### src/rtl/fetch_queue.sv
// Instruction prefetch queue: owns the fetch PC, issues sequential fetches and
// buffers returned words with their PC+4 tag, presenting a show-ahead head to IF_ID.
module fetch_queue #(
  parameter int unsigned DEPTH    = 4,
  parameter logic [31:0] RESET_PC = 32'h00000000
) (
  input  logic                     clk,
  input  logic                     reset,
  input  logic                     redirect,
  input  logic [31:0]              redirect_pc,
  input  logic                     hold,
  output logic                     imem_req,
  output logic [31:0]              imem_addr,
  input  logic [31:0]              imem_rdata,
  output logic                     valid_out,
  output logic [31:0]              instr_out,
  output logic [31:0]              pc_plus4_out,
  output logic [$clog2(DEPTH):0]   count
);

  localparam int unsigned PtrW = $clog2(DEPTH);
  localparam int unsigned CntW = PtrW + 1;
  localparam int unsigned OccW = PtrW + 2;

  localparam logic [PtrW-1:0] PtrOne   = {{(PtrW-1){1'b0}}, 1'b1};
  localparam logic [CntW-1:0] CntOne   = {{(CntW-1){1'b0}}, 1'b1};
  localparam logic [OccW-1:0] OccDepth = OccW'(DEPTH);

  logic [31:0]     fetchPcQ, fetchPcD;
  logic [31:0]     tagQ, tagD;
  logic            inflightQ, inflightD;
  logic [PtrW-1:0] rdPtrQ, rdPtrD;
  logic [PtrW-1:0] wrPtrQ, wrPtrD;
  logic [CntW-1:0] countQ, countD;

  logic [31:0] instrMem [DEPTH];
  logic [31:0] tagMem   [DEPTH];

  logic [OccW-1:0] occupancy;
  logic            issue;
  logic            push;
  logic            pop;
  logic            headValid;

  // In-flight fetch reserves a slot so a returning word always has room.
  assign occupancy = OccW'(countQ) + OccW'(inflightQ);
  assign issue     = !reset && !redirect && (occupancy < OccDepth);
  assign push      = inflightQ && !redirect && !reset;
  assign headValid = (countQ != '0);
  assign pop       = headValid && !hold && !redirect && !reset;

  always_comb begin
    fetchPcD  = fetchPcQ;
    tagD      = tagQ;
    inflightD = issue;
    rdPtrD    = rdPtrQ;
    wrPtrD    = wrPtrQ;
    countD    = countQ;

    if (redirect) begin
      fetchPcD = redirect_pc;
      rdPtrD   = wrPtrQ;
      countD   = '0;
    end else begin
      if (issue) begin
        fetchPcD = fetchPcQ + 32'd4;
        tagD     = fetchPcQ + 32'd4;
      end
      if (push) begin
        wrPtrD = wrPtrQ + PtrOne;
      end
      if (pop) begin
        rdPtrD = rdPtrQ + PtrOne;
      end
      unique case ({push, pop})
        2'b10:   countD = countQ + CntOne;
        2'b01:   countD = countQ - CntOne;
        default: countD = countQ;
      endcase
    end
  end

  always_ff @(posedge clk) begin
    if (reset) begin
      fetchPcQ  <= RESET_PC;
      tagQ      <= '0;
      inflightQ <= 1'b0;
      rdPtrQ    <= '0;
      wrPtrQ    <= '0;
      countQ    <= '0;
    end else begin
      fetchPcQ  <= fetchPcD;
      tagQ      <= tagD;
      inflightQ <= inflightD;
      rdPtrQ    <= rdPtrD;
      wrPtrQ    <= wrPtrD;
      countQ    <= countD;
    end
  end

  // Storage needs no reset: entries are only observed through countQ.
  always_ff @(posedge clk) begin
    if (push) begin
      instrMem[wrPtrQ] <= imem_rdata;
      tagMem[wrPtrQ]   <= tagQ;
    end
  end

  always_comb begin
    imem_req     = issue;
    imem_addr    = reset ? 32'h0 : fetchPcQ;
    valid_out    = headValid && !reset;
    instr_out    = 32'h0;
    pc_plus4_out = 32'h0;
    count        = reset ? '0 : countQ;
    if (valid_out) begin
      instr_out    = instrMem[rdPtrQ];
      pc_plus4_out = tagMem[rdPtrQ];
    end
  end

endmodule
### config.mk
export PLATFORM = ihp-sg13g2
export DESIGN_NAME = fetch_queue
export DESIGN_NICKNAME = d
export VERILOG_FILES = /design/src/rtl/fetch_queue.sv
export SDC_FILE = /design/constraint.sdc
export NUM_CORES = 1
export LEC_CHECK = 0
export BUFFER_PORTS_ARGS = -buffer_cell sg13g2_buf_1
export CAP_MARGIN = 20
export CORE_MARGIN = 25
export CORE_UTILIZATION = 50
export CTS_CLUSTER_SIZE = 8
export DETAILED_ROUTE_END_ITERATION = 10
export GPL_TIMING_DRIVEN = 0
export HOLD_SLACK_MARGIN = 0.08
export PLACE_DENSITY = 0.71
export SYNTH_ARGS = -nofsm -noshare
export SYNTH_HDL_FRONTEND = slang
export SYNTH_SLANG_ARGS = --single-unit
### constraint.sdc
create_clock -name clk -period 2.33 [get_ports clk]
set_input_delay 0.233 -clock clk [delete_from_list [all_inputs] [get_ports clk]]
set_output_delay 0.233 -clock clk [all_outputs]
set_load 0.02 [all_outputs]
# [Word level (Yosys, flattened, before mapping)]
# Memory sizes are Yosys's and may differ from the RTL's. A register that Yosys moved wholly into a read port is not among the register bits.
# Index checks and enable logic that the tools add are counted.
[totals] latchBits=0 output_inout_bits=101 n_memories=2 ramBits=256 ff_bits=72 romBits=0
[op_classes] order_cmp=1 multipliers=0 bitwise_logic=1 n_shift=0 reduce_logical=18 n_eq_ne=2 mux=15 addsub=6 div=0
[mem_list] memory="instrMem" words=4 word_bits=32 read_ports=1 rd_ports_with_merged_regs=1 wr=1 line="36" text="logic [31:0] instrMem [DEPTH];"
[mem_list] memory="tagMem" words=4 word_bits=32 read_ports=1 rd_ports_with_merged_regs=1 wr=1 line="37" text="logic [31:0] tagMem [DEPTH];"
[ops] op="two-way mux 32 bit" n=5
[ops] op="adder 32 x 3 -> 32 bit (second input constant)" n=1
[ops] op="two-way mux 2 bit" n=6
[ops] op="logical AND 1 bit" n=8
[ops] op="one-hot mux 3 bit (2 select lines)" n=1
[ops] op="nonzero test 2 bit" n=3
[ops] op="adder 2 x 1 -> 2 bit (second input constant)" n=2
[ops] op="adder 3 x 1 -> 4 bit" n=1
[ops] op="less-than comparator 4 x 3 -> 1 bit (second input constant)" n=1
[ops] op="AND reduction 2 bit" n=2
[ops] op="adder 3 x 1 -> 3 bit (second input constant)" n=1
[ops] op="zero test 1 bit" n=3
[ops] op="two-way mux 3 bit" n=1
[ops] op="nonzero test 3 bit" n=1
[ops] op="subtractor 3 x 1 -> 3 bit (second input constant)" n=1
[ops] op="equality test 2 x 1 -> 1 bit (second input constant)" n=1
[ops] op="equality test 2 bit (second input constant)" n=1
[ops] op="two-way mux 1 bit" n=2
[ops] op="OR reduction 2 bit" n=1
[ops] op="inverter 1 bit" n=1

# [Longest topological paths before layout]
# Gate-level depths: netlist of run 1.
[depth] word_depth=8 depth_mapped=10 ltp_nobuf=7

# [Least setup slack after synthesis of run 1]
# Ideal clock, no wire load.
[synth_path] path_kind="reg-to-output" start="register (tool-made name)" end="output port instr_out[0]" setup_slack_ns=1.005 arrival_ns=1.092 stages_incl_launch_ff=5 required_ns=2.097 path_cell_list="dfrbpq_1 buf_2 buf_1 mux4_1 and2_1"
[synth_rtl] element="to (decl)" line="16" text="output logic [31:0] instr_out,"

# [Worst setup path after layout of run 1]
[layout_path] start="register countQ[0]" end="output port imem_req"
[layout_via] elab_chain_cells=3
[layout_lines] element="from (decl)" line="34" text="logic [CntW-1:0] countQ, countD;"
[layout_lines] element="from (signal assigned)" line="97" text="countQ <= countD;"
[layout_lines] element="adder 3 x 1 -> 4 bit" line="46" text="assign occupancy = OccW'(countQ) + OccW'(inflightQ);"
[layout_lines] element="less-than comparator 4 x 3 -> 1 bit" line="47" text="assign issue = !reset && !redirect && (occupancy < OccDepth);"
[layout_lines] element="logical AND 1 bit" line="47"
[layout_lines] element="to (decl)" line="12" text="output logic imem_req,"
# Every way passes these cells.

==> impl_metrics.py, run 1 <==
metrics = {
    "outcome": {
        "status": "finished, final reports clean",
    },
    "detailed_routing": {
        "ant_nets": 0,
        "vias_per_cell": 5.55,
        "routedWlPerCell_um": 29.4,
        "drc": 0,
        "drt_iter0_markers": 430,
        "via_count": 10246,
        "totalWireLength_um": 54200,
        "first_pass_iters": 6,
    },
    "layout": {
        "nNetsFinal": 1909,
        "instances_no_fill": 1846,
        "multi_input_area_um2": 11400,
        "finalCoreUtilization_pct": 63.4,
        "register_area_um2": 16200,
        "n_antenna_cell": 0,
        "fill_cells": 2624,
        "syn_to_final_growth_pct": 23.8,
        "drive_gt1_share_pct": 7.91,
    },
    "global_route": {
        "grt_usage_pct": 8.32,
        "grt-ovfl-total": 0,
        "grt_max_degree": 11,
        "grt_pass1_wl_um": 82000,
        "grt_pass1_vias": 11275,
        "antenna_found_initial": 0,
    },
    "worst_setup_path": {
        "cp-end-kind": "primary output",
        "critPathKind": "reg -> out",
        "crit_required_ns": 2.10,
        "path_max_fanout": 8,
        "arrival_ns": 1.97,
        "worstSetupStartpointType": "register",
    },
    "floorplan": {
        "chipHeight_um": 289,
        "taps": 0,
        "core-area_um2": 55900,
        "io_pins": 169,
        "die_area_um2": 83700,
        "initial_core_util_pct": 51.2,
        "die_w_um": 289,
        "std_cell_rows": 62,
    },
    "yosys": {
        "ys_types": 32,
        "yosysSeqAreaShare_pct": 56.4,
        "syn_inst": 1199,
        "syn_area_um2": 28600,
        "ys_warn_count": 1,
        "synth_area_per_cell_um2": 23.9,
        "ys_seq_elements": 330,
    },
    "sta": {
        "finalHoldViolCount": 0,
        "worst_slew_pin_slew_ns": 0.356,
        "rsz0062_at_grt": "no",
        "final.setup.tns_ns": 0,
        "drv_fanout": 0,
        "period_share_pct": 94.7,
        "relSlewSlack_pct": 85.8,
        "final.setup_skew_ns": 0.0120,
        "final_max_slew_viol_count": 0,
        "holdWs_ns": 0.114,
        "max_freq_mhz": 453,
        "setup_violations": 0,
        "period_needed_ns": 2.21,
    },
    "place": {
        "globalplace.congestion": 0.548,
        "dp_hpwl_um": 41600,
        "numPortBuffers": 167,
        "dp.cells": 1778,
    },
    "clock_network": {
        "cts-root-buf": "buf_8",
        "cts_max_level": 3,
        "cts_buffers": 51,
        "clock_latency_ns": 0.32,
        "path_clk_slew_ns": 0.03,
        "cts_setup_buffers": 0,
        "cts_buffer_depth": 3,
        "clock_sinks": 330,
        "cts_tree": "done",
    },
    "power_and_ir_drop": {
        "power.leakage_nw": 1510,
        "max-vdd-ir-drop_uv": 15100,
        "power_w": 0.0143,
        "power.density_nw_per_um2": 402,
    },
    "job": {
        "drv_cap": 0,
    },
    "hold_path": {
        "hp-class": "in -> reg",
    },
}
layout by cell type (no fill, tap or decap), types with 2 or more instances in the layout:
cell type      Yosys  routed
a21oi_1           52      52
and2_1            73      73
and3_1             2       2
and4_1             4       4
buf_1             47     287
buf_16             0      49
buf_2             50      60
buf_4              9      10
buf_8              3      12
dfrbpq_1         330     330
dlygate4sd3_1      0       9
inv_1             13      13
inv_2              2       2
mux2_1           258     258
mux4_1            64      64
nand2_1           33      33
nand3_1           10      10
nand4_1            5       5
nor2_1            38      37
nor2b_1           29      29
nor3_1            26      26
nor4_1            12      12
nor4_2            11      11
o21ai_1           51      51
or2_1              4       4
or3_1              2       2
or4_1              2       2
tiehi              1     330
xnor2_1           60      60
xor2_1             4       4
cell usage after synthesis:
cell type  count  area (µm²)
nand2_2        1        10.9
nand2_1       33         240
nor4_2        11         240
a21oi_1       52         472
xnor2_1       60         871
tiehi          1        7.26
nor3_1        26         236
a221oi_1       1        14.5
and4_1         4        58.1
and3_1         2        25.4
or4_1          2        29.0
buf_1         47         341
and2_1        73         662
mux4_1        64        2440
nand2b_1       1        9.07
nor2b_1       29         263
buf_8          3        70.8
dfrbpq_1     330       16200
a22oi_1        1        10.8
mux2_1       258        4680
buf_4          9         131
nand3_1       10        90.7
nor4_1        12         131
xor2_1         4        58.1
inv_1         13        70.8
buf_2         50         454
or2_1          4        36.3
or3_1          2        25.4
nand4_1        5        54.4
inv_2          2        14.5
nor2_1        38         276
o21ai_1       51         463
worst paths after layout:
kind,startpoint,to,slack (ns),cells past startpoint
max,countQ[0],imem_req,0.12,11
min,redirect_pc[11],fetchPcQ[11],0.11,3
max reg2reg,countQ[0],tagQ[9],0.30,13
min reg2reg,instrMem[3][30],instrMem[3][30],0.31,1
logic make-up (layout without fill, tap and decap cells):
| kind of cell | count (synthesis) | after routing | share of synthesized area (%) |
|---|---|---|---|
| DFF | 330 | 330 | 56.4 |
| muxes | 322 | 322 | 24.9 |
| and+or+nand+nor | 253 | 253 | 8.33 |
| buffers and inverters | 124 | 442 | 3.77 |
| AOI/OAI and AO/OA | 105 | 105 | 3.35 |
| xor gates and xnor gates | 64 | 64 | 3.24 |
| other | 1 | 330 | 0.0253 |
layer usage:
metal / track usage (%) / wire [µm]
Metal3: 14.1 / 25200
Metal4: 0.0554 / 715
Metal2: 19.7 / 28400
Metal5: 0 / 0
flip-flops by register name, summed over array words and instances, names as in the netlist, named ones only:
| register | flops |
|---|---|
| countQ | 3 |
| fetchPcQ | 32 |
| inflightQ | 1 |
| instrMem | 128 |
| rdPtrQ | 2 |
| tagMem | 128 |
| tagQ | 32 |
| wrPtrQ | 2 |
report_power, final:
group	internal [W]	switching [W]	total, W
clock network	0.00332	0.00167	0.00499
logic	0.000506	0.000371	0.000877
registers	0.00823	0.000162	0.00839
total	0.0121	0.00220	0.0143
worst max-delay path, stage by stage (launching register included):
cell      delay [ns]
dfrbpq_1        0.17
buf_2           0.08
buf_1           0.15
and3_1          0.11
buf_1           0.10
nor2_1          0.24
nand2b_1        0.16
inv_2           0.06
buf_4           0.10
buf_1           0.20
buf_2           0.15
buf_1           0.14
metrics by stage:
step	area [µm²]	worst slack, ns
6_report	35500	0.123
5_1_grt	35500	0.0113
4_1_cts	35400	0.0339
3_5_place_dp	32900	-0.0177
3_3_place_gp	32200	0.422
2_1_floorplan	31000	1.00
cell type report:
type	count	area share, %
Multi-Input combinational cell	744	32.1
Clock buffer	58	6.86
Tie cell	330	6.75
Buffer	109	2.81
Inverter	15	0.240
Sequential cell	330	45.6
Timing Repair Buffer	260	5.62
timing repair:
action / CTS / global route
endpoints found under the setup margin: 42 / 33
endpoints found under the hold margin: 7 / 2
hold buffers: 7 / 2
gates resized for setup: 8 / 5
Power figures use the tool's default switching activity.
==> inputs of run 2 (changes only) <==
ABC_AREA = 1   (was not set)
PLACE_DENSITY = 0.72   (was 0.71)
==> run 2 against run 1 <==
Compared with the run above:
- register-to-register slack worse by 0.22 ns
- largest power group unchanged
- design area is 0.45% higher
- die area is 0.55% lower
- clock skew is 0.0021 ns lower
- via count is 39% higher
- synthesized area is 0.66% lower
- sequential power is 3.0% lower
- setup slack worse by 0.046 ns
- count of clock-buffer cells in the layout stayed put
- critical endpoint is now tagQ[30]
- critical path depth is 3 higher
- flip-flop and latch count stayed put
==> impl_metrics.py, run 2 <==
metrics = {
    "outcome": {
        "status": "finished, final reports clean",
    },
    "global_route": {
        "grt_pass1_wl_um": 98600,
        "grt_usage_pct": 9.92,
        "grt-ovfl-total": 0,
        "antenna_found_initial": 0,
        "grt_max_degree": 11,
        "grt_pass1_vias": 14396,
    },
    "power_and_ir_drop": {
        "max-vdd-ir-drop_uv": 7180,
        "power.leakage_nw": 1440,
        "power.density_nw_per_um2": 391,
    },
    "worst_setup_path": {
        "cp_num_buf_inv": 2,
        "worstSetupStartpointType": "register",
        "worst_path_max_delay_cell": "nand4_1",
        "cp_common_cell": "nor3_2",
        "crit_path_max_incr_delay_ns": 0.20,
        "path_max_fanout": 6,
        "arrival_ns": 2.44,
        "cp-end-kind": "register",
        "crit_required_ns": 2.52,
        "crit_path_cell_trace": "nand3_1, nor3_2, nand4_1, nor3_2, nand4_1, nor3_2, nand4_1, buf_4, nor3_2, buf_1, nand3_1, nand2_1, nand3_1, a21oi_2",
        "critPathKind": "reg -> reg",
        "cp_top_family": "simple AND/OR/NAND/NOR gates",
    },
    "sta": {
        "holdWs_ns": 0.122,
        "worst_slew_pin_slew_ns": 0.332,
        "final.setup_skew_ns": 0.00985,
        "drv_fanout": 0,
        "max_freq_mhz": 444,
        "rsz0062_at_grt": "yes",
        "finalHoldViolCount": 0,
        "setup_violations": 0,
        "period_share_pct": 96.7,
        "relSlewSlack_pct": 86.8,
        "worst_slack_ns": 0.0768,
        "period_needed_ns": 2.25,
        "final_max_slew_viol_count": 0,
    },
    "yosys": {
        "synth.most_common_cell": "o21ai_1",
        "synth_area_per_cell_um2": 15.4,
        "ys_warn_count": 1,
        "syn_inst": 1851,
        "ys_types": 19,
        "ys.flop_type": "dfrbpq_1",
        "synthTopCellsByArea": "dfrbpq_1 57%, o21ai_1 12%, nand2_1 8.4%",
        "synthTopCellsByCount": "361 x o21ai_1, 331 x nand2_1, 330 x dfrbpq_1, 191 x inv_1, 168 x a21oi_1",
        "synth_top_area_share_pct": 56.8,
        "yosysSeqAreaShare_pct": 56.8,
        "syn_area_um2": 28500,
        "synth_area_leader_cell": "dfrbpq_1",
        "ys_seq_elements": 330,
    },
    "place": {
        "dp.cells": 2473,
        "place_area_um2": 33000,
        "dp_slack_ns": -0.204,
        "globalplace.congestion": 0.530,
        "dp_hpwl_um": 51800,
        "numPortBuffers": 167,
    },
    "layout": {
        "final_area_um2": 35600,
        "final_common_cell": "buf_1",
        "drive_gt1_share_pct": 3.05,
        "syn_to_final_growth_pct": 25.2,
        "layout_common_cells": "445 x buf_1, 361 x o21ai_1, 330 x nand2_1, 330 x tiehi, 327 x dfrbpq_1",
        "nNetsFinal": 2618,
        "n_antenna_cell": 0,
        "instances_no_fill": 2555,
        "finalCoreUtilization_pct": 63.9,
        "reg_top3": "instrMem: 128 flops, tagMem: 128 flops",
    },
    "clock_network": {
        "path_clk_slew_ns": 0.03,
        "cts_tree": "done",
        "clock_sinks": 330,
        "cts_buffers": 51,
        "cts_max_level": 3,
        "cts-root-buf": "buf_8",
        "clock_latency_ns": 0.32,
        "cts_buffer_depth": 3,
        "holdBufCountCts": 0,
    },
    "detailed_routing": {
        "first_pass_iters": 5,
        "via_count": 14288,
        "vias_per_cell": 5.59,
        "drc": 0,
        "totalWireLength_um": 65800,
        "drt_iter0_markers": 828,
        "routedWlPerCell_um": 25.8,
        "ant_nets": 0,
    },
    "floorplan": {
        "die_w_um": 289,
        "die_area_um2": 83300,
        "core-area_um2": 55800,
        "initial_core_util_pct": 51.0,
        "std_cell_rows": 62,
        "chipHeight_um": 289,
        "taps": 0,
        "io_pins": 169,
    },
    "hold_path": {
        "hp-class": "in -> reg",
    },
    "job": {
        "drv_cap": 0,
    },
}
run 2: changes by cell type in the layout (fill, tap and decap cells not counted), sizes merged, moves of 87 or more:
cell / before / now
buf: 418 / 508
inv: 15 / 191
mux2: 258 / 0
nand2: 34 / 331
o21ai: 51 / 361
nand2b: 1 / 130
a21oi: 52 / 170
nand3: 10 / 97
run 2: timing repair:
| action | in CTS | in global routing |
|---|---|---|
| resized for setup | 0 | 10 |
| setup buffers | 5 | 17 |
| setup endpoints to repair | 13 | 56 |
| pin swaps | 3 | 9 |
run 2: area by class of cell:
| cell class | count | area (µm²) |
|---|---|---|
| Clock buffer | 58 | 2430 |
| Fill cell | 2872 | 20200 |
| Timing Repair Buffer | 317 | 2310 |
| Sequential cell | 330 | 16200 |
| Tie cell | 330 | 2400 |
| Multi-Input combinational cell | 1196 | 10300 |
| Buffer | 133 | 987 |
| Inverter | 191 | 1040 |
run 2: logic make-up after synthesis:
logic type / share of synthesized area (%)
flip-flops: 56.8
buffers and inverters: 7.12
AND/OR/NAND/NOR: 17.9
AO/OA/AOI/OAI: 18.1
other: 0.0255
XOR/XNOR: 0.0510
run 2: power breakdown:
part	total, W	switching (W)	internal [W]
combinational	0.000786	0.000507	0.000279
sequential	0.00814	0.0000954	0.00805
clock	0.00501	0.00169	0.00332
total	0.0139	0.00229	0.0116
run 2: path summary, 6_finish.rpt:
check                                        to  slack (ns)  depth (start not counted)            start
worst max-delay path                   tagQ[30]        0.08                         14      fetchPcQ[3]
worst min register to register  instrMem[0][19]        0.28                          2  instrMem[0][19]
worst max register to register         tagQ[30]        0.08                         14      fetchPcQ[3]
worst min-delay path                fetchPcQ[1]        0.12                          3   redirect_pc[1]
run 2: routing by layer:
metal | track usage (%) | routed length (µm)
Metal3 | 16.9 | 30600
Metal2 | 23.3 | 32600
Metal5 | 0 | 32
Metal4 | 0.106 | 2630
run 2: metrics by stage:
step	total power, W	setup TNS (ns)
after floorplan	0.00870	0
after global placement	0.00889	-0.187
after detailed placement	0.00896	-0.963
after CTS	0.0139	0
after global routing	0.0143	-0.546
final	0.0139	0
run 2: worst reg2reg max path, delay by kind of cell, from the launching register on:
kind	cells	stage delay, ns
buffers and inverters	2	0.22
DFF	1	0.19
and+or+nand+nor	11	1.62
AOI/OAI and AO/OA	1	0.08
